--- config.mk ---
export PLATFORM = ihp-sg13g2
export DESIGN_NAME = cpu_controller_flat
export DESIGN_NICKNAME = d
export VERILOG_FILES = /design/src/rtl/cpu_controller_if.sv /design/src/rtl/cpu_controller.sv /design/src/flat_wrapper.sv
export SDC_FILE = /design/constraint.sdc
export NUM_CORES = 1
export LEC_CHECK = 0
export BUFFER_PORTS_ARGS = -buffer_cell sg13g2_buf_1
export CORE_MARGIN = 30
export CORE_UTILIZATION = 50
export CTS_BUF_LIST = sg13g2_buf_8
export DETAILED_ROUTE_END_ITERATION = 10
export PLACE_DENSITY_LB_ADDON = 0.15
export SYNTH_ARGS = -nofsm -noshare
export SYNTH_HDL_FRONTEND = slang
export SYNTH_SLANG_ARGS = --single-unit
--- constraint.sdc ---
create_clock -name clk -period 2 [get_ports clk]
set_input_delay 0.1 -clock clk [delete_from_list [all_inputs] [get_ports clk]]
set_output_delay 0.1 -clock clk [all_outputs]
set_load 0.05 [all_outputs]
--- src/rtl/cpu_controller_if.sv ---
// Control bundle between the instruction controller and the datapath/memory.
// Latency: none; plain wires grouped for port convenience.
// Backpressure: none; the controller drives every cycle, the datapath always accepts.
interface cpu_controller_if;
    logic [15:0] instr;
    logic [2:0]  readnum;
    logic [2:0]  writenum;
    logic        write;
    logic        loada;
    logic        loadb;
    logic        loadc;
    logic        loads;
    logic [1:0]  vsel;
    logic [1:0]  shift;
    logic        shiftsel;
    logic        asel;
    logic        bsel;
    logic [1:0]  ALUop;
    logic [15:0] sximm8;
    logic [15:0] sximm5;
    logic        load_ir;
    logic        load_pc;
    logic        reset_pc;
    logic        load_addr;
    logic        addr_sel;
    logic [1:0]  mem_cmd;
    logic        halted;

    // Controller side: reads the IR, drives every control line.
    modport master (
        input  instr,
        output readnum, writenum, write, loada, loadb, loadc, loads,
        output vsel, shift, shiftsel, asel, bsel, ALUop, sximm8, sximm5,
        output load_ir, load_pc, reset_pc, load_addr, addr_sel, mem_cmd, halted
    );

    // Datapath side: owns the IR, consumes every control line.
    modport slave (
        output instr,
        input  readnum, writenum, write, loada, loadb, loadc, loads,
        input  vsel, shift, shiftsel, asel, bsel, ALUop, sximm8, sximm5,
        input  load_ir, load_pc, reset_pc, load_addr, addr_sel, mem_cmd, halted
    );
endinterface

--- src/rtl/cpu_controller.sv ---
// Multi-cycle Moore sequencer for a 16-bit load/store CPU (fetch, decode, execute, memory).
// Latency: control outputs registered alongside state; 4 to 10 cycles from IF1 to next IF1.
// Backpressure: none; memory is assumed single-cycle so the sequencer never stalls.
module cpu_controller (
    input  logic             clk,
    input  logic             rst_n,
    cpu_controller_if.master bus
);

    typedef enum logic [4:0] {
        S_RST, S_IF1, S_IF2, S_UPC, S_DEC, S_WIMM, S_GETA, S_GETB, S_CALC,
        S_WRD, S_ADDR, S_LADR, S_MRD, S_WBM, S_SPASS, S_MWR, S_HALT
    } state_t;

    typedef struct packed {
        logic [2:0] readnum;
        logic [2:0] writenum;
        logic       write;
        logic       loada;
        logic       loadb;
        logic       loadc;
        logic       loads;
        logic [1:0] vsel;
        logic       shiftsel;
        logic       asel;
        logic       bsel;
        logic [1:0] alu_op;
        logic       load_ir;
        logic       load_pc;
        logic       reset_pc;
        logic       load_addr;
        logic       addr_sel;
        logic [1:0] mem_cmd;
        logic       halted;
    } ctrl_t;

    localparam logic [1:0] MEM_READ  = 2'b01;
    localparam logic [1:0] MEM_WRITE = 2'b10;

    state_t state_q, state_d;
    ctrl_t  ctrl_q, ctrl_d;

    // Instruction fields; only meaningful once the IR has been loaded in IF2.
    logic [2:0] opcode, rn, rd, rm;
    logic [1:0] op;
    assign opcode = bus.instr[15:13];
    assign op     = bus.instr[12:11];
    assign rn     = bus.instr[10:8];
    assign rd     = bus.instr[7:5];
    assign rm     = bus.instr[2:0];

    logic is_mov_imm, is_mov_reg, is_mvn, is_alu, is_cmp, is_ldr, is_str, is_halt;
    assign is_mov_imm = (opcode == 3'b110) && (op == 2'b10);
    assign is_mov_reg = (opcode == 3'b110) && (op == 2'b00);
    assign is_mvn     = (opcode == 3'b101) && (op == 2'b11);
    assign is_alu     = (opcode == 3'b101) && (op != 2'b11);
    assign is_cmp     = (opcode == 3'b101) && (op == 2'b01);
    assign is_ldr     = (opcode == 3'b011) && (op == 2'b00);
    assign is_str     = (opcode == 3'b100) && (op == 2'b00);
    assign is_halt    = (opcode == 3'b111);

    // Immediates and shift code pass straight through from the IR.
    assign bus.shift  = bus.instr[4:3];
    assign bus.sximm8 = {{8{bus.instr[7]}}, bus.instr[7:0]};
    assign bus.sximm5 = {{11{bus.instr[4]}}, bus.instr[4:0]};

    // Next-state selection: fixed fetch prologue, then an opcode-directed path.
    always_comb begin
        state_d = state_q;
        case (state_q)
            S_RST:   state_d = S_IF1;
            S_IF1:   state_d = S_IF2;
            S_IF2:   state_d = S_UPC;
            S_UPC:   state_d = S_DEC;
            S_DEC: begin
                if (is_mov_imm)                 state_d = S_WIMM;
                else if (is_mov_reg || is_mvn)  state_d = S_GETB;
                else if (is_alu || is_ldr || is_str) state_d = S_GETA;
                else if (is_halt)               state_d = S_HALT;
                else                            state_d = S_IF1;
            end
            S_WIMM:  state_d = S_IF1;
            S_GETA:  state_d = (is_ldr || is_str) ? S_ADDR : S_GETB;
            // STR only reaches GETB after its address is latched.
            S_GETB:  state_d = is_str ? S_SPASS : S_CALC;
            S_CALC:  state_d = is_cmp ? S_IF1 : S_WRD;
            S_WRD:   state_d = S_IF1;
            S_ADDR:  state_d = S_LADR;
            S_LADR:  state_d = is_ldr ? S_MRD : S_GETB;
            S_MRD:   state_d = S_WBM;
            S_WBM:   state_d = S_IF1;
            S_SPASS: state_d = S_MWR;
            S_MWR:   state_d = S_IF1;
            S_HALT:  state_d = S_HALT;
            default: state_d = S_RST;
        endcase
    end

    // Control word for the state being entered, so outputs can be registered.
    always_comb begin
        ctrl_d = '0;
        case (state_d)
            S_RST: begin
                ctrl_d.reset_pc = 1'b1;
                ctrl_d.load_pc  = 1'b1;
            end
            S_IF1: begin
                ctrl_d.addr_sel = 1'b1;
                ctrl_d.mem_cmd  = MEM_READ;
            end
            S_IF2: begin
                ctrl_d.addr_sel = 1'b1;
                ctrl_d.mem_cmd  = MEM_READ;
                ctrl_d.load_ir  = 1'b1;
            end
            S_UPC:  ctrl_d.load_pc = 1'b1;
            S_WIMM: begin
                ctrl_d.writenum = rn;
                ctrl_d.vsel     = 2'b01;
                ctrl_d.write    = 1'b1;
            end
            S_GETA: begin
                ctrl_d.readnum = rn;
                ctrl_d.loada   = 1'b1;
            end
            S_GETB: begin
                // STR stages the store data (Rd) through B; everything else reads Rm.
                ctrl_d.readnum = is_str ? rd : rm;
                ctrl_d.loadb   = 1'b1;
            end
            S_CALC: begin
                // MOV reg / MVN ignore A; MOV reg is an ADD of zero and shifted B.
                ctrl_d.asel   = is_mov_reg || is_mvn;
                ctrl_d.alu_op = is_mov_reg ? 2'b00 : op;
                ctrl_d.loadc  = !is_cmp;
                ctrl_d.loads  = is_cmp;
            end
            S_WRD: begin
                ctrl_d.writenum = rd;
                ctrl_d.vsel     = 2'b00;
                ctrl_d.write    = 1'b1;
            end
            S_ADDR: begin
                ctrl_d.bsel     = 1'b1;
                ctrl_d.shiftsel = 1'b1;
                ctrl_d.loadc    = 1'b1;
            end
            S_LADR: ctrl_d.load_addr = 1'b1;
            S_MRD:  ctrl_d.mem_cmd   = MEM_READ;
            S_WBM: begin
                ctrl_d.mem_cmd  = MEM_READ;
                ctrl_d.vsel     = 2'b11;
                ctrl_d.writenum = rd;
                ctrl_d.write    = 1'b1;
            end
            S_SPASS: begin
                ctrl_d.asel     = 1'b1;
                ctrl_d.shiftsel = 1'b1;
                ctrl_d.loadc    = 1'b1;
            end
            S_MWR:  ctrl_d.mem_cmd = MEM_WRITE;
            S_HALT: ctrl_d.halted  = 1'b1;
            default: ;
        endcase
    end

    // State and registered controls; reset wins over any state, dropping a pending store.
    always_ff @(posedge clk) begin
        if (!rst_n) begin
            state_q          <= S_RST;
            ctrl_q           <= '0;
            ctrl_q.reset_pc  <= 1'b1;
            ctrl_q.load_pc   <= 1'b1;
        end else begin
            state_q <= state_d;
            ctrl_q  <= ctrl_d;
        end
    end

    assign bus.readnum   = ctrl_q.readnum;
    assign bus.writenum  = ctrl_q.writenum;
    assign bus.write     = ctrl_q.write;
    assign bus.loada     = ctrl_q.loada;
    assign bus.loadb     = ctrl_q.loadb;
    assign bus.loadc     = ctrl_q.loadc;
    assign bus.loads     = ctrl_q.loads;
    assign bus.vsel      = ctrl_q.vsel;
    assign bus.shiftsel  = ctrl_q.shiftsel;
    assign bus.asel      = ctrl_q.asel;
    assign bus.bsel      = ctrl_q.bsel;
    assign bus.ALUop     = ctrl_q.alu_op;
    assign bus.load_ir   = ctrl_q.load_ir;
    assign bus.load_pc   = ctrl_q.load_pc;
    assign bus.reset_pc  = ctrl_q.reset_pc;
    assign bus.load_addr = ctrl_q.load_addr;
    assign bus.addr_sel  = ctrl_q.addr_sel;
    assign bus.mem_cmd   = ctrl_q.mem_cmd;
    assign bus.halted    = ctrl_q.halted;

endmodule

--- src/flat_wrapper.sv ---
// flat-port wrapper written by rule: the top's interface ports become plain ports
module cpu_controller_flat 
  (clk, rst_n, bus_instr, bus_readnum, bus_writenum, bus_write, bus_loada, bus_loadb, bus_loadc, bus_loads, bus_vsel, bus_shift, bus_shiftsel, bus_asel, bus_bsel, bus_ALUop, bus_sximm8, bus_sximm5, bus_load_ir, bus_load_pc, bus_reset_pc, bus_load_addr, bus_addr_sel, bus_mem_cmd, bus_halted);
  cpu_controller_if bus_i ();
  input  logic clk;
  input  logic rst_n;
  input wire logic [$bits(bus_i.instr)-1:0] bus_instr;
  output wire logic [$bits(bus_i.readnum)-1:0] bus_readnum;
  output wire logic [$bits(bus_i.writenum)-1:0] bus_writenum;
  output wire logic [$bits(bus_i.write)-1:0] bus_write;
  output wire logic [$bits(bus_i.loada)-1:0] bus_loada;
  output wire logic [$bits(bus_i.loadb)-1:0] bus_loadb;
  output wire logic [$bits(bus_i.loadc)-1:0] bus_loadc;
  output wire logic [$bits(bus_i.loads)-1:0] bus_loads;
  output wire logic [$bits(bus_i.vsel)-1:0] bus_vsel;
  output wire logic [$bits(bus_i.shift)-1:0] bus_shift;
  output wire logic [$bits(bus_i.shiftsel)-1:0] bus_shiftsel;
  output wire logic [$bits(bus_i.asel)-1:0] bus_asel;
  output wire logic [$bits(bus_i.bsel)-1:0] bus_bsel;
  output wire logic [$bits(bus_i.ALUop)-1:0] bus_ALUop;
  output wire logic [$bits(bus_i.sximm8)-1:0] bus_sximm8;
  output wire logic [$bits(bus_i.sximm5)-1:0] bus_sximm5;
  output wire logic [$bits(bus_i.load_ir)-1:0] bus_load_ir;
  output wire logic [$bits(bus_i.load_pc)-1:0] bus_load_pc;
  output wire logic [$bits(bus_i.reset_pc)-1:0] bus_reset_pc;
  output wire logic [$bits(bus_i.load_addr)-1:0] bus_load_addr;
  output wire logic [$bits(bus_i.addr_sel)-1:0] bus_addr_sel;
  output wire logic [$bits(bus_i.mem_cmd)-1:0] bus_mem_cmd;
  output wire logic [$bits(bus_i.halted)-1:0] bus_halted;
  assign bus_i.instr = bus_instr;
  assign bus_readnum = bus_i.readnum;
  assign bus_writenum = bus_i.writenum;
  assign bus_write = bus_i.write;
  assign bus_loada = bus_i.loada;
  assign bus_loadb = bus_i.loadb;
  assign bus_loadc = bus_i.loadc;
  assign bus_loads = bus_i.loads;
  assign bus_vsel = bus_i.vsel;
  assign bus_shift = bus_i.shift;
  assign bus_shiftsel = bus_i.shiftsel;
  assign bus_asel = bus_i.asel;
  assign bus_bsel = bus_i.bsel;
  assign bus_ALUop = bus_i.ALUop;
  assign bus_sximm8 = bus_i.sximm8;
  assign bus_sximm5 = bus_i.sximm5;
  assign bus_load_ir = bus_i.load_ir;
  assign bus_load_pc = bus_i.load_pc;
  assign bus_reset_pc = bus_i.reset_pc;
  assign bus_load_addr = bus_i.load_addr;
  assign bus_addr_sel = bus_i.addr_sel;
  assign bus_mem_cmd = bus_i.mem_cmd;
  assign bus_halted = bus_i.halted;
  cpu_controller u_core (.clk(clk), .rst_n(rst_n), .bus(bus_i));
endmodule
==> run summary, run 1 <==
H-tree depth = 3
GRT Resource Usage Total = 5.13%
Pre-antenna DRT Iters = 4
Sinks on Clock Net = 30
DRT iter0 DRCs = 172
setup tns final = 0 ns
Die X = 143 um
Initial Util = 52.6%
DR vias = 1,729
pins over their fanout limit = 0
switching part of the total power = 19.6%
Max Cap Viol = 0
Synth Flop Type = dfrbpq_1
CTS tree = done
HP Start = rst_n
share of layout cells above drive strength 1 = 4.55%
static leakage = 170 nW
Slew HR = 87.5%
vias per cell = 5.61
VDD IR-drop max = 3.55 mV
Core Region = 0.00655 sq mm
clock share of power = 33.3%
P_int = 0.00121 W
sequential share of power = 55.2%
Hold/Removal Path Class = in -> reg
crit end category = flop
post-synth top area cell = dfrbpq_1
DRC viols = 0
Die Ht = 143 um
net switching power = 0.000295 W
Yosys top cell area share = 42.7%
fill cell count = 380
largest net degree at the start of global routing = 15
wire length after detailed routing = 7.50 mm
CTS max path bufs = 2
period utilisation layout = 79.5%
Tightest Pin Transition = 0.315 ns
Skew-Pair Late Insertion Delay = 0.17 ns
commonest cells in the netlist = 39 x buf_1, 30 x dfrbpq_1, 21 x nor2_1
Detailed Place HPWL = 6.32 mm
post_cts resized = 0
final hold slack = 0.107 ns
post-synthesis cell type count = 30
fin. max-slew vios = 0
status = finished, final reports clean
min cycle time layout = 1.59 ns
Syn Inst Count = 241
Fin. Hold Viols = 0
total power = 0.00150 W
mapped cell area = 0.00345 sq mm
Final Net Count = 326
FMAX = 629 MHz
Wirelength per Cell = 24.3 um
Final ANT Viol Nets = 0
combinational power share = 11.5%
CTS Hold Buffers Added = 0
total CTS buffers = 9
unrepaired setup endpoints after global routing = no
Area Overhead vs Synth = 16.6%
antenna violations before repair = 0
RePlAce Congestion = 0.556
IO buf count = 58
nature of the critical path startpoint = flop
number of global-route vias before repair = 1,708
die area = 0.0205 sq mm
sequential share of the synthesized area = 42.7%
CP arrival = 1.63 ns
antenna cells = 0
Synth area leaders = dfrbpq_1 43%, buf_1 8.2%, nor2_1 4.4%, nand2_1 3.8%, a21oi_1 3.7%
Root Driver = buf_8
Post CTS Setup Buffer Count = 0
Req. time, crit path = 2.04 ns
worst-case clock skew = 0.00253 ns
Yosys warnings = 1
TAP cells = 0
CP Class = reg -> reg
wire length of the first global-routing pass = 11.3 mm
Top-Level Pins = 78
Remaining Overflow, GRT = 0
CP Launch Point = u_core.state_q[2]
setup violators final = 0
Worst-path clk slew = 0.03 ns
synthesis-stage register bit count = 30
most common cell in the netlist = buf_1
CP Max Fanout = 8
Avg Synthesized Cell Area = 14.3 sq um
# rows = 21
worst reg2reg startpoint = u_core.state_q[2]
Power Dens Cells = 374 mW/mm^2
area by class of cell:
type / instances / area, sq um / area share (%)
inverter: 10 / 54.4 / 1.36
tie: 30 / 218 / 5.42
timing repair buffer: 74 / 537 / 13.4
clock inverter: 2 / 10.9 / 0.271
multi-input combinational: 153 / 1520 / 37.7
sequential: 30 / 1470 / 36.6
clock buffer: 9 / 212 / 5.28
cell usage in the layout, fill, tap and decap left out, types with 4 or more instances in the layout:
master,synthesis,routed
a21o_1,4,4
a21oi_1,14,14
a22oi_1,8,8
and2_1,8,8
buf_1,39,74
buf_8,3,9
dfrbpq_1,30,30
inv_1,10,12
mux2_1,7,7
nand2_1,18,18
nand2b_1,5,5
nand3_1,11,11
nand4_1,5,5
nor2_1,21,21
nor2b_1,10,10
nor3_1,5,5
nor4_1,5,5
o21ai_1,13,13
tiehi,1,30
routing by layer:
layer	track usage, %	vias to the layer above	wire (um)
Metal5	0	-	26
Metal4	0.136	2	214
Metal3	7.85	46	3390
Metal2	13.2	764	3870
Metal1	-	917	-
registers in the layout (all words and copies together), names as in the netlist, 2 cells and up:
signal and count:
u_core.state_q 4, u_core.bus.readnum 3, u_core.bus.ALUop 2, u_core.bus.writenum 3
u_core.bus.mem_cmd 2, u_core.bus.vsel 2
power by group through the flow:
stage / registers (W) / logic (W) / clock network, W
2_1_floorplan: 0.000852 / 0.000158 / 0
3_3_place_gp: 0.000837 / 0.000171 / 0
3_5_place_dp: 0.000837 / 0.000171 / 0
4_1_cts: 0.000831 / 0.000171 / 0.000510
5_1_grt: 0.000832 / 0.000187 / 0.000534
6_report: 0.000831 / 0.000172 / 0.000501
worst paths after layout:
path,cells after the start,slack (ns),end
hold reg to reg,2,0.35,u_core.bus.asel
setup reg to reg,7,0.41,u_core.bus.readnum[2]
hold / removal,2,0.11,u_core.bus.reset_pc
setup / recovery,7,0.41,u_core.bus.readnum[2]
stage by stage:
step | instance area [sq um] | utilization, % | worst slack [ns] | cells
2_1_floorplan | 3660 | - | 0.692 | 270
3_3_place_gp | 3790 | 57.9 | 0.452 | 297
3_5_place_dp | 3790 | 57.9 | 0.466 | 297
4_1_cts | 4020 | 61.3 | 0.457 | 308
5_1_grt | 4020 | 61.3 | 0.345 | 308
6_report | 4020 | 61.3 | 0.410 | 308
logic make-up (layout without fill, tap and decap cells):
logic type / after synthesis / count (layout) / synth area share [%]
other: 1 / 30 / 0.211
AOI/OAI and AO/OA: 42 / 42 / 12.4
muxes: 7 / 7 / 3.69
and+or+nand+nor: 104 / 104 / 27.9
DFF: 30 / 30 / 42.7
buffers and inverters: 57 / 95 / 13.2
worst max-delay path, stage by stage (launching register included):
cell	delay (ns)
dfrbpq_1	0.25
buf_1	0.18
nand2b_2	0.11
nor4_2	0.21
nand4_1	0.25
nand3_1	0.20
mux2_1	0.20
nor2b_1	0.07
(Power assumes the default switching activity.)
==> run 2, diff against run 1 <==
==> constraint.sdc (replaced) <==
create_clock -name clk -period 1.5 [get_ports clk]
set_input_delay 0.075 -clock clk [delete_from_list [all_inputs] [get_ports clk]]
set_output_delay 0.075 -clock clk [all_outputs]
set_load 0.05 [all_outputs]
==> run summary, run 2 (synthesized netlist as in run 1, its figures left out) <==
crit end category = flop
CP Launch Point = u_core.state_q[0]
Register-to-Register Setup Slack = 0.09 ns (-0.32 ns)
Biggest register = u_core.state_q
net switching power = 0.000399 W (+35%)
CP Class = reg -> reg
FMAX = 711 MHz (+13%)
TAP cells = 0 (unchanged)
CP arrival = 1.45 ns (-0.18 ns)
Die X = 143 um (unchanged)
nature of the critical path startpoint = flop
Fin. Hold Viols = 0 (unchanged)
Root Driver = buf_8
DR vias = 1,769 (+2.3%)
# rows = 21 (unchanged)
Remaining Overflow, GRT = 0 (unchanged)
combinational power share = 11.7% (+0.2 points)
DRC viols = 0 (unchanged)
Tightest Pin Transition = 0.303 ns (-0.0116 ns)
P_int = 0.00161 W (+34%)
max reg flops = 4 (unchanged)
Req. time, crit path = 1.54 ns (-0.50 ns)
placed cell area = 0.00385 sq mm (+1.6%)
clock share of power = 33.3% (about the same)
CTS max path bufs = 2 (unchanged)
antenna cells = 0 (unchanged)
Hold/Removal Path Class = in -> reg
Max Cap Viol = 0 (unchanged)
largest net degree at the start of global routing = 15 (unchanged)
Initial Util = 52.6% (unchanged)
die area = 0.0205 sq mm (unchanged)
Core Region = 0.00655 sq mm (unchanged)
number of global-route vias before repair = 1,841 (+7.8%)
most common cell after layout, fill and taps aside = buf_1
switching part of the total power = 19.8% (+0.16 points)
routed wl Metal3 = 3.60 mm (+6.3%)
CTS tree = done
post_cts resized = 0 (unchanged)
VDD IR-drop max = 2.56 mV (-28%)
vias per cell = 5.53 (-1.5%)
Die Ht = 143 um (unchanged)
share of layout cells above drive strength 1 = 4.69% (+0.14 points)
CP endpoint = u_core.bus.addr_sel
final hold slack = 0.114 ns (+0.00643 ns)
wl on Metal2 = 4.05 mm (+4.8%)
routed wl Metal4 = 197 um (-7.9%)
DRT iter0 DRCs = 110 (-36%)
worst reg2reg startpoint = u_core.state_q[0]
Area Overhead vs Synth = 19.2%
Power Dens Cells = 490 mW/mm^2 (+31%)
Pre-antenna DRT Iters = 4 (unchanged)
CP Max Fanout = 8 (unchanged)
antenna violations before repair = 0 (unchanged)
min cycle time layout = 1.41 ns (-0.183 ns)
setup violators final = 0 (unchanged)
Worst-path clk slew = 0.03 ns (about the same)
Sinks on Clock Net = 30 (unchanged)
most frequent cells in the layout = 85 x buf_1, 30 x dfrbpq_1, 30 x tiehi
period utilisation layout = 93.8% (+14 points)
Worst Hold Depth = 3 (+1)
wire length of the first global-routing pass = 11.9 mm (+5.7%)
Wirelength per Cell = 24.5 um (+0.80%)
status = finished, final reports clean
sequential share of power = 55.0% (-0.2 points)
total CTS buffers = 9 (unchanged)
Final ANT Viol Nets = 0 (unchanged)
Top-Level Pins = 78 (unchanged)
GRT Resource Usage Total = 5.37% (+0.24 points)
worst-case clock skew = 0.00217 ns (-0.000354 ns)
IO buf count = 58 (unchanged)
fin util = 62.7% (+1.4 points)
static leakage = 164 nW (-3.4%)
pins over their fanout limit = 0 (unchanged)
Worst R2R Path Depth = 8 (+1)
Critical R2R Capture = u_core.bus.addr_sel
Final Net Count = 338 (+3.7%)
H-tree depth = 3 (unchanged)
Skew-Pair Late Insertion Delay = 0.17 ns (about the same)
Final Cell Area = 0.00411 sq mm (+2.2%)
fin. max-slew vios = 0 (unchanged)
Detailed Place HPWL = 6.66 mm (+5.3%)
wire length after detailed routing = 7.85 mm (+4.7%)
Slew HR = 87.9% (+0.46 points)
RePlAce Congestion = 0.554 (-0.20%)
run 2: worst min-delay path by stage:
stage	slack [ns]	from	endpoint
floorplan	0.16	bus_instr[11]	u_core.bus.ALUop[0]
global route	0.11	bus_instr[5]	u_core.bus.writenum[0]
CTS	0.11	rst_n	u_core.bus.load_pc
global placement	0.15	bus_instr[3]	bus_sximm8[3]
finish	0.11	bus_instr[6]	u_core.bus.writenum[1]
detailed placement	0.15	bus_instr[3]	bus_sximm8[3]
run 2: per-layer routing:
layer	vias up	global-route usage (%)	share of wire (%)
Metal1	943	-	-
Metal4	0	0.0452	2.5
Metal2	783	13.3	52
Metal3	43	8.69	46
Metal5	-	0	0
run 2: area by class of cell:
| class | count | area [sq um] |
|---|---|---|
| clock inverter | 2 | 10.9 |
| sequential | 30 | 1470 |
| multi-input combinational | 153 | 1520 |
| tie | 30 | 218 |
| clock buffer | 9 | 212 |
| fill | 377 | 2450 |
| timing repair buffer | 86 | 626 |
| inverter | 10 | 54.4 |
run 2: timing repair:
action,CTS,global route
setup buffers,0,4
endpoints found under the setup margin,0,2
hold buffers,0,0
run 2: power by group through the flow:
stage               clock [W]  combinational (W)  sequential, W
detailed placement          0           0.000233        0.00112
CTS                  0.000683           0.000234        0.00111
global placement            0           0.000233        0.00111
finish               0.000670           0.000236        0.00111
floorplan                   0           0.000211        0.00114
global route         0.000716           0.000257        0.00111
run 2: through the flow:
stage          setup slack, ns  cells  setup TNS (ns)  power, W
2_1_floorplan            0.192    270               0   0.00135
3_3_place_gp            0.0871    305               0   0.00135
3_5_place_dp             0.104    305               0   0.00135
4_1_cts                 0.0911    316               0   0.00202
5_1_grt               -0.00627    320        -0.00778   0.00208
6_report                0.0932    320               0   0.00201
run 2: critical path, cell delays in order (launching register included):
cell	delay, ns
dfrbpq_1	0.19
buf_1	0.16
buf_1	0.12
nor2_1	0.05
and2_1	0.10
a21o_1	0.14
a22oi_1	0.19
nand4_1	0.24
nand2b_1	0.08
==> run 3, diff against run 2 <==
--- a/config.mk
+++ b/config.mk
@@ -6,6 +6,7 @@
 export NUM_CORES = 1
 export LEC_CHECK = 0
 export BUFFER_PORTS_ARGS = -buffer_cell sg13g2_buf_1
+export CORE_ASPECT_RATIO = 1.75
 export CORE_MARGIN = 30
 export CORE_UTILIZATION = 50
 export CTS_BUF_LIST = sg13g2_buf_8
==> run summary, run 3 (synthesized netlist as in run 1, its figures left out) <==
status = finished, final reports clean
Critical R2R Capture = u_core.bus.readnum[1]
CP Max Fanout = 7 (-1)
cell chain of the critical path = buf_1 -> nor4_2 -> nand4_1 -> nand3_1 -> mux2_1 -> nor2b_1
number of global-route vias before repair = 1,725 (-6.3%)
Req. time, crit path = 1.54 ns (about the same)
CP Class = reg -> reg
Hold/Removal Path Class = in -> reg
post_cts resized = 0 (unchanged)
DRC viols = 0 (unchanged)
Pre-antenna DRT Iters = 4 (unchanged)
FMAX = 727 MHz (+2.3%)
Remaining Overflow, GRT = 0 (unchanged)
critical path's top delay family = simple AND/OR/NAND/NOR gates
vias per cell = 5.59 (+1.1%)
switching part of the total power = 19.4% (-0.41 points)
final hold slack = 0.121 ns (+0.00669 ns)
DR vias = 1,788 (+1.1%)
clock share of power = 33.1% (-0.2 points)
Crit-path slowest cell = nand4_1
crit end category = flop
Die Ht = 170 um (+19%)
antenna violations before repair = 0 (unchanged)
static leakage = 169 nW (+2.8%)
Tightest Pin Transition = 0.247 ns (-0.0562 ns)
Detailed Place HPWL = 6.49 mm (-2.5%)
Register-to-Register Setup Slack = 0.12 ns (+0.03 ns)
unrepaired setup endpoints after global routing = no
Initial Util = 52.2% (-0.40 points)
Skew-Pair Late Insertion Delay = 0.16 ns (about the same)
combinational power share = 11.7% (about the same)
Wirelength per Cell = 23.5 um (-4.0%)
setup tns final = 0 ns (unchanged)
CP Depth = 6 (-2)
wl on Metal2 = 3.99 mm (-1.6%)
# rows = 28 (+33%)
nature of the critical path startpoint = flop
max reg flops = 4 (unchanged)
most common cell after layout, fill and taps aside = buf_1
H-tree depth = 3 (unchanged)
Power Dens Cells = 488 mW/mm^2 (-0.46%)
Worst R2R Path Depth = 6 (-2)
fin. max-slew vios = 0 (unchanged)
Fin. Hold Viols = 0 (unchanged)
worst-case clock skew = 0.00227 ns (+0.0000930 ns)
period utilisation layout = 91.7% (-2.1 points)
GRT Resource Usage Total = 5.08% (-0.30 points)
CP Launch Point = u_core.state_q[1]
min cycle time layout = 1.38 ns (-0.0318 ns)
CTS max path bufs = 2 (unchanged)
Max Cap Viol = 0 (unchanged)
fill cell count = 380 (+0.80%)
Sinks on Clock Net = 30 (unchanged)
Top-Level Pins = 78 (unchanged)
largest net degree at the start of global routing = 15 (unchanged)
Final ANT Viol Nets = 0 (unchanged)
worst reg2reg startpoint = u_core.state_q[1]
die area = 0.0208 sq mm (+1.9%)
DR top layer = Metal4
RePlAce Congestion = 0.560 (+0.94%)
max incr delay on CP = 0.24 ns (about the same)
total CTS buffers = 9 (unchanged)
Worst Path Buf+Inv = 1 (-1)
Slew HR = 90.2% (+2.2 points)
VDD IR-drop max = 2.18 mV (-15%)
pins over their fanout limit = 0 (unchanged)
Area Overhead vs Synth = 19.2% (about the same)
CP arrival = 1.41 ns (-0.04 ns)
sequential share of power = 55.2% (+0.2 points)
Final Net Count = 338 (unchanged)
P_int = 0.00162 W (about the same)
Root Driver = buf_8
CTS Hold Buffers Added = 0 (unchanged)
pre-CTS WS = 0.141 ns (+0.0367 ns)
routed wl Metal3 = 2.94 mm (-18%)
DRT iter0 DRCs = 147 (+34%)
CP endpoint = u_core.bus.readnum[1]
TAP cells = 0 (unchanged)
Biggest register = u_core.state_q
net switching power = 0.000389 W (-2.5%)
CTS tree = done
wire length after detailed routing = 7.53 mm (-4.0%)
Die X = 123 um (-14%)
Final WS setup = 0.125 ns (+0.0318 ns)
routed wl Metal4 = 601 um (+210%)
most frequent cells in the layout = 84 x buf_1, 30 x dfrbpq_1, 30 x tiehi
Post CTS Setup Buffer Count = 0 (unchanged)
Core Region = 0.00660 sq mm (+0.78%)
Worst-path clk slew = 0.02 ns (about the same)
IO buf count = 58 (unchanged)
wire length of the first global-routing pass = 11.4 mm (-4.4%)
antenna cells = 0 (unchanged)
share of layout cells above drive strength 1 = 5.00% (+0.31 points)
setup violators final = 0 (unchanged)
==> run 3: changes by cell type in the layout (fill, tap and decap cells not counted) <==
cell	before	now
buf_2	1	2
buf_1	85	84
==> run 3: worst register-to-register path, stage delays in order (launching register included) <==
cell and delay [ns]:
dfrbpq_1 0.22, buf_1 0.15, nor4_2 0.21, nand4_1 0.24, nand3_1 0.18, mux2_1 0.19, nor2b_1 0.07
==> run 3: through the flow <==
step	instance area [sq um]	total power, W	std cells	util (%)
after CTS	4110	0.00203	320	62.2
after floorplan	3660	0.00135	270	-
final	4110	0.00201	320	62.2
after global routing	4110	0.00208	320	62.2
after global placement	3880	0.00135	309	58.8
after detailed placement	3880	0.00135	309	58.8
==> run 3: final cells by class <==
class / count / area (sq um) / area share [%]
multi-input cells: 153 / 1520 / 36.9
flip-flops and latches: 30 / 1470 / 35.8
clock inverters: 2 / 10.9 / 0.265
repair buffers: 86 / 628 / 15.3
inverters: 10 / 54.4 / 1.33
tie cells: 30 / 218 / 5.30
clock buffers: 9 / 212 / 5.17
==> run 3: power groups by stage <==
stage	Combinational (W)	Clock [W]	Sequential (W)
floorplan	0.000211	0	0.00114
global route	0.000255	0.000717	0.00111
detailed placement	0.000234	0	0.00112
global placement	0.000234	0	0.00112
CTS	0.000234	0.000684	0.00111
finish	0.000235	0.000663	0.00111
==> run 3: how the worst min path moves through the flow <==
stage / startpoint / endpoint / slack, ns / depth (start not counted)
finish: bus_instr[10] / u_core.bus.writenum[2] / 0.12 / 3
global route: bus_instr[10] / u_core.bus.writenum[2] / 0.12 / 3
CTS: bus_instr[10] / u_core.bus.writenum[2] / 0.11 / 3
detailed placement: bus_instr[3] / bus_sximm8[3] / 0.15 / 0
global placement: bus_instr[3] / bus_sximm8[3] / 0.15 / 0
floorplan: bus_instr[11] / u_core.bus.ALUop[0] / 0.16 / 2
==> run 3: layer usage <==
metal	global-route usage, %	vias to the layer above
Metal1	-	942
Metal2	14.2	766
Metal3	7.02	80
Metal4	0.0224	0
Metal5	0	-
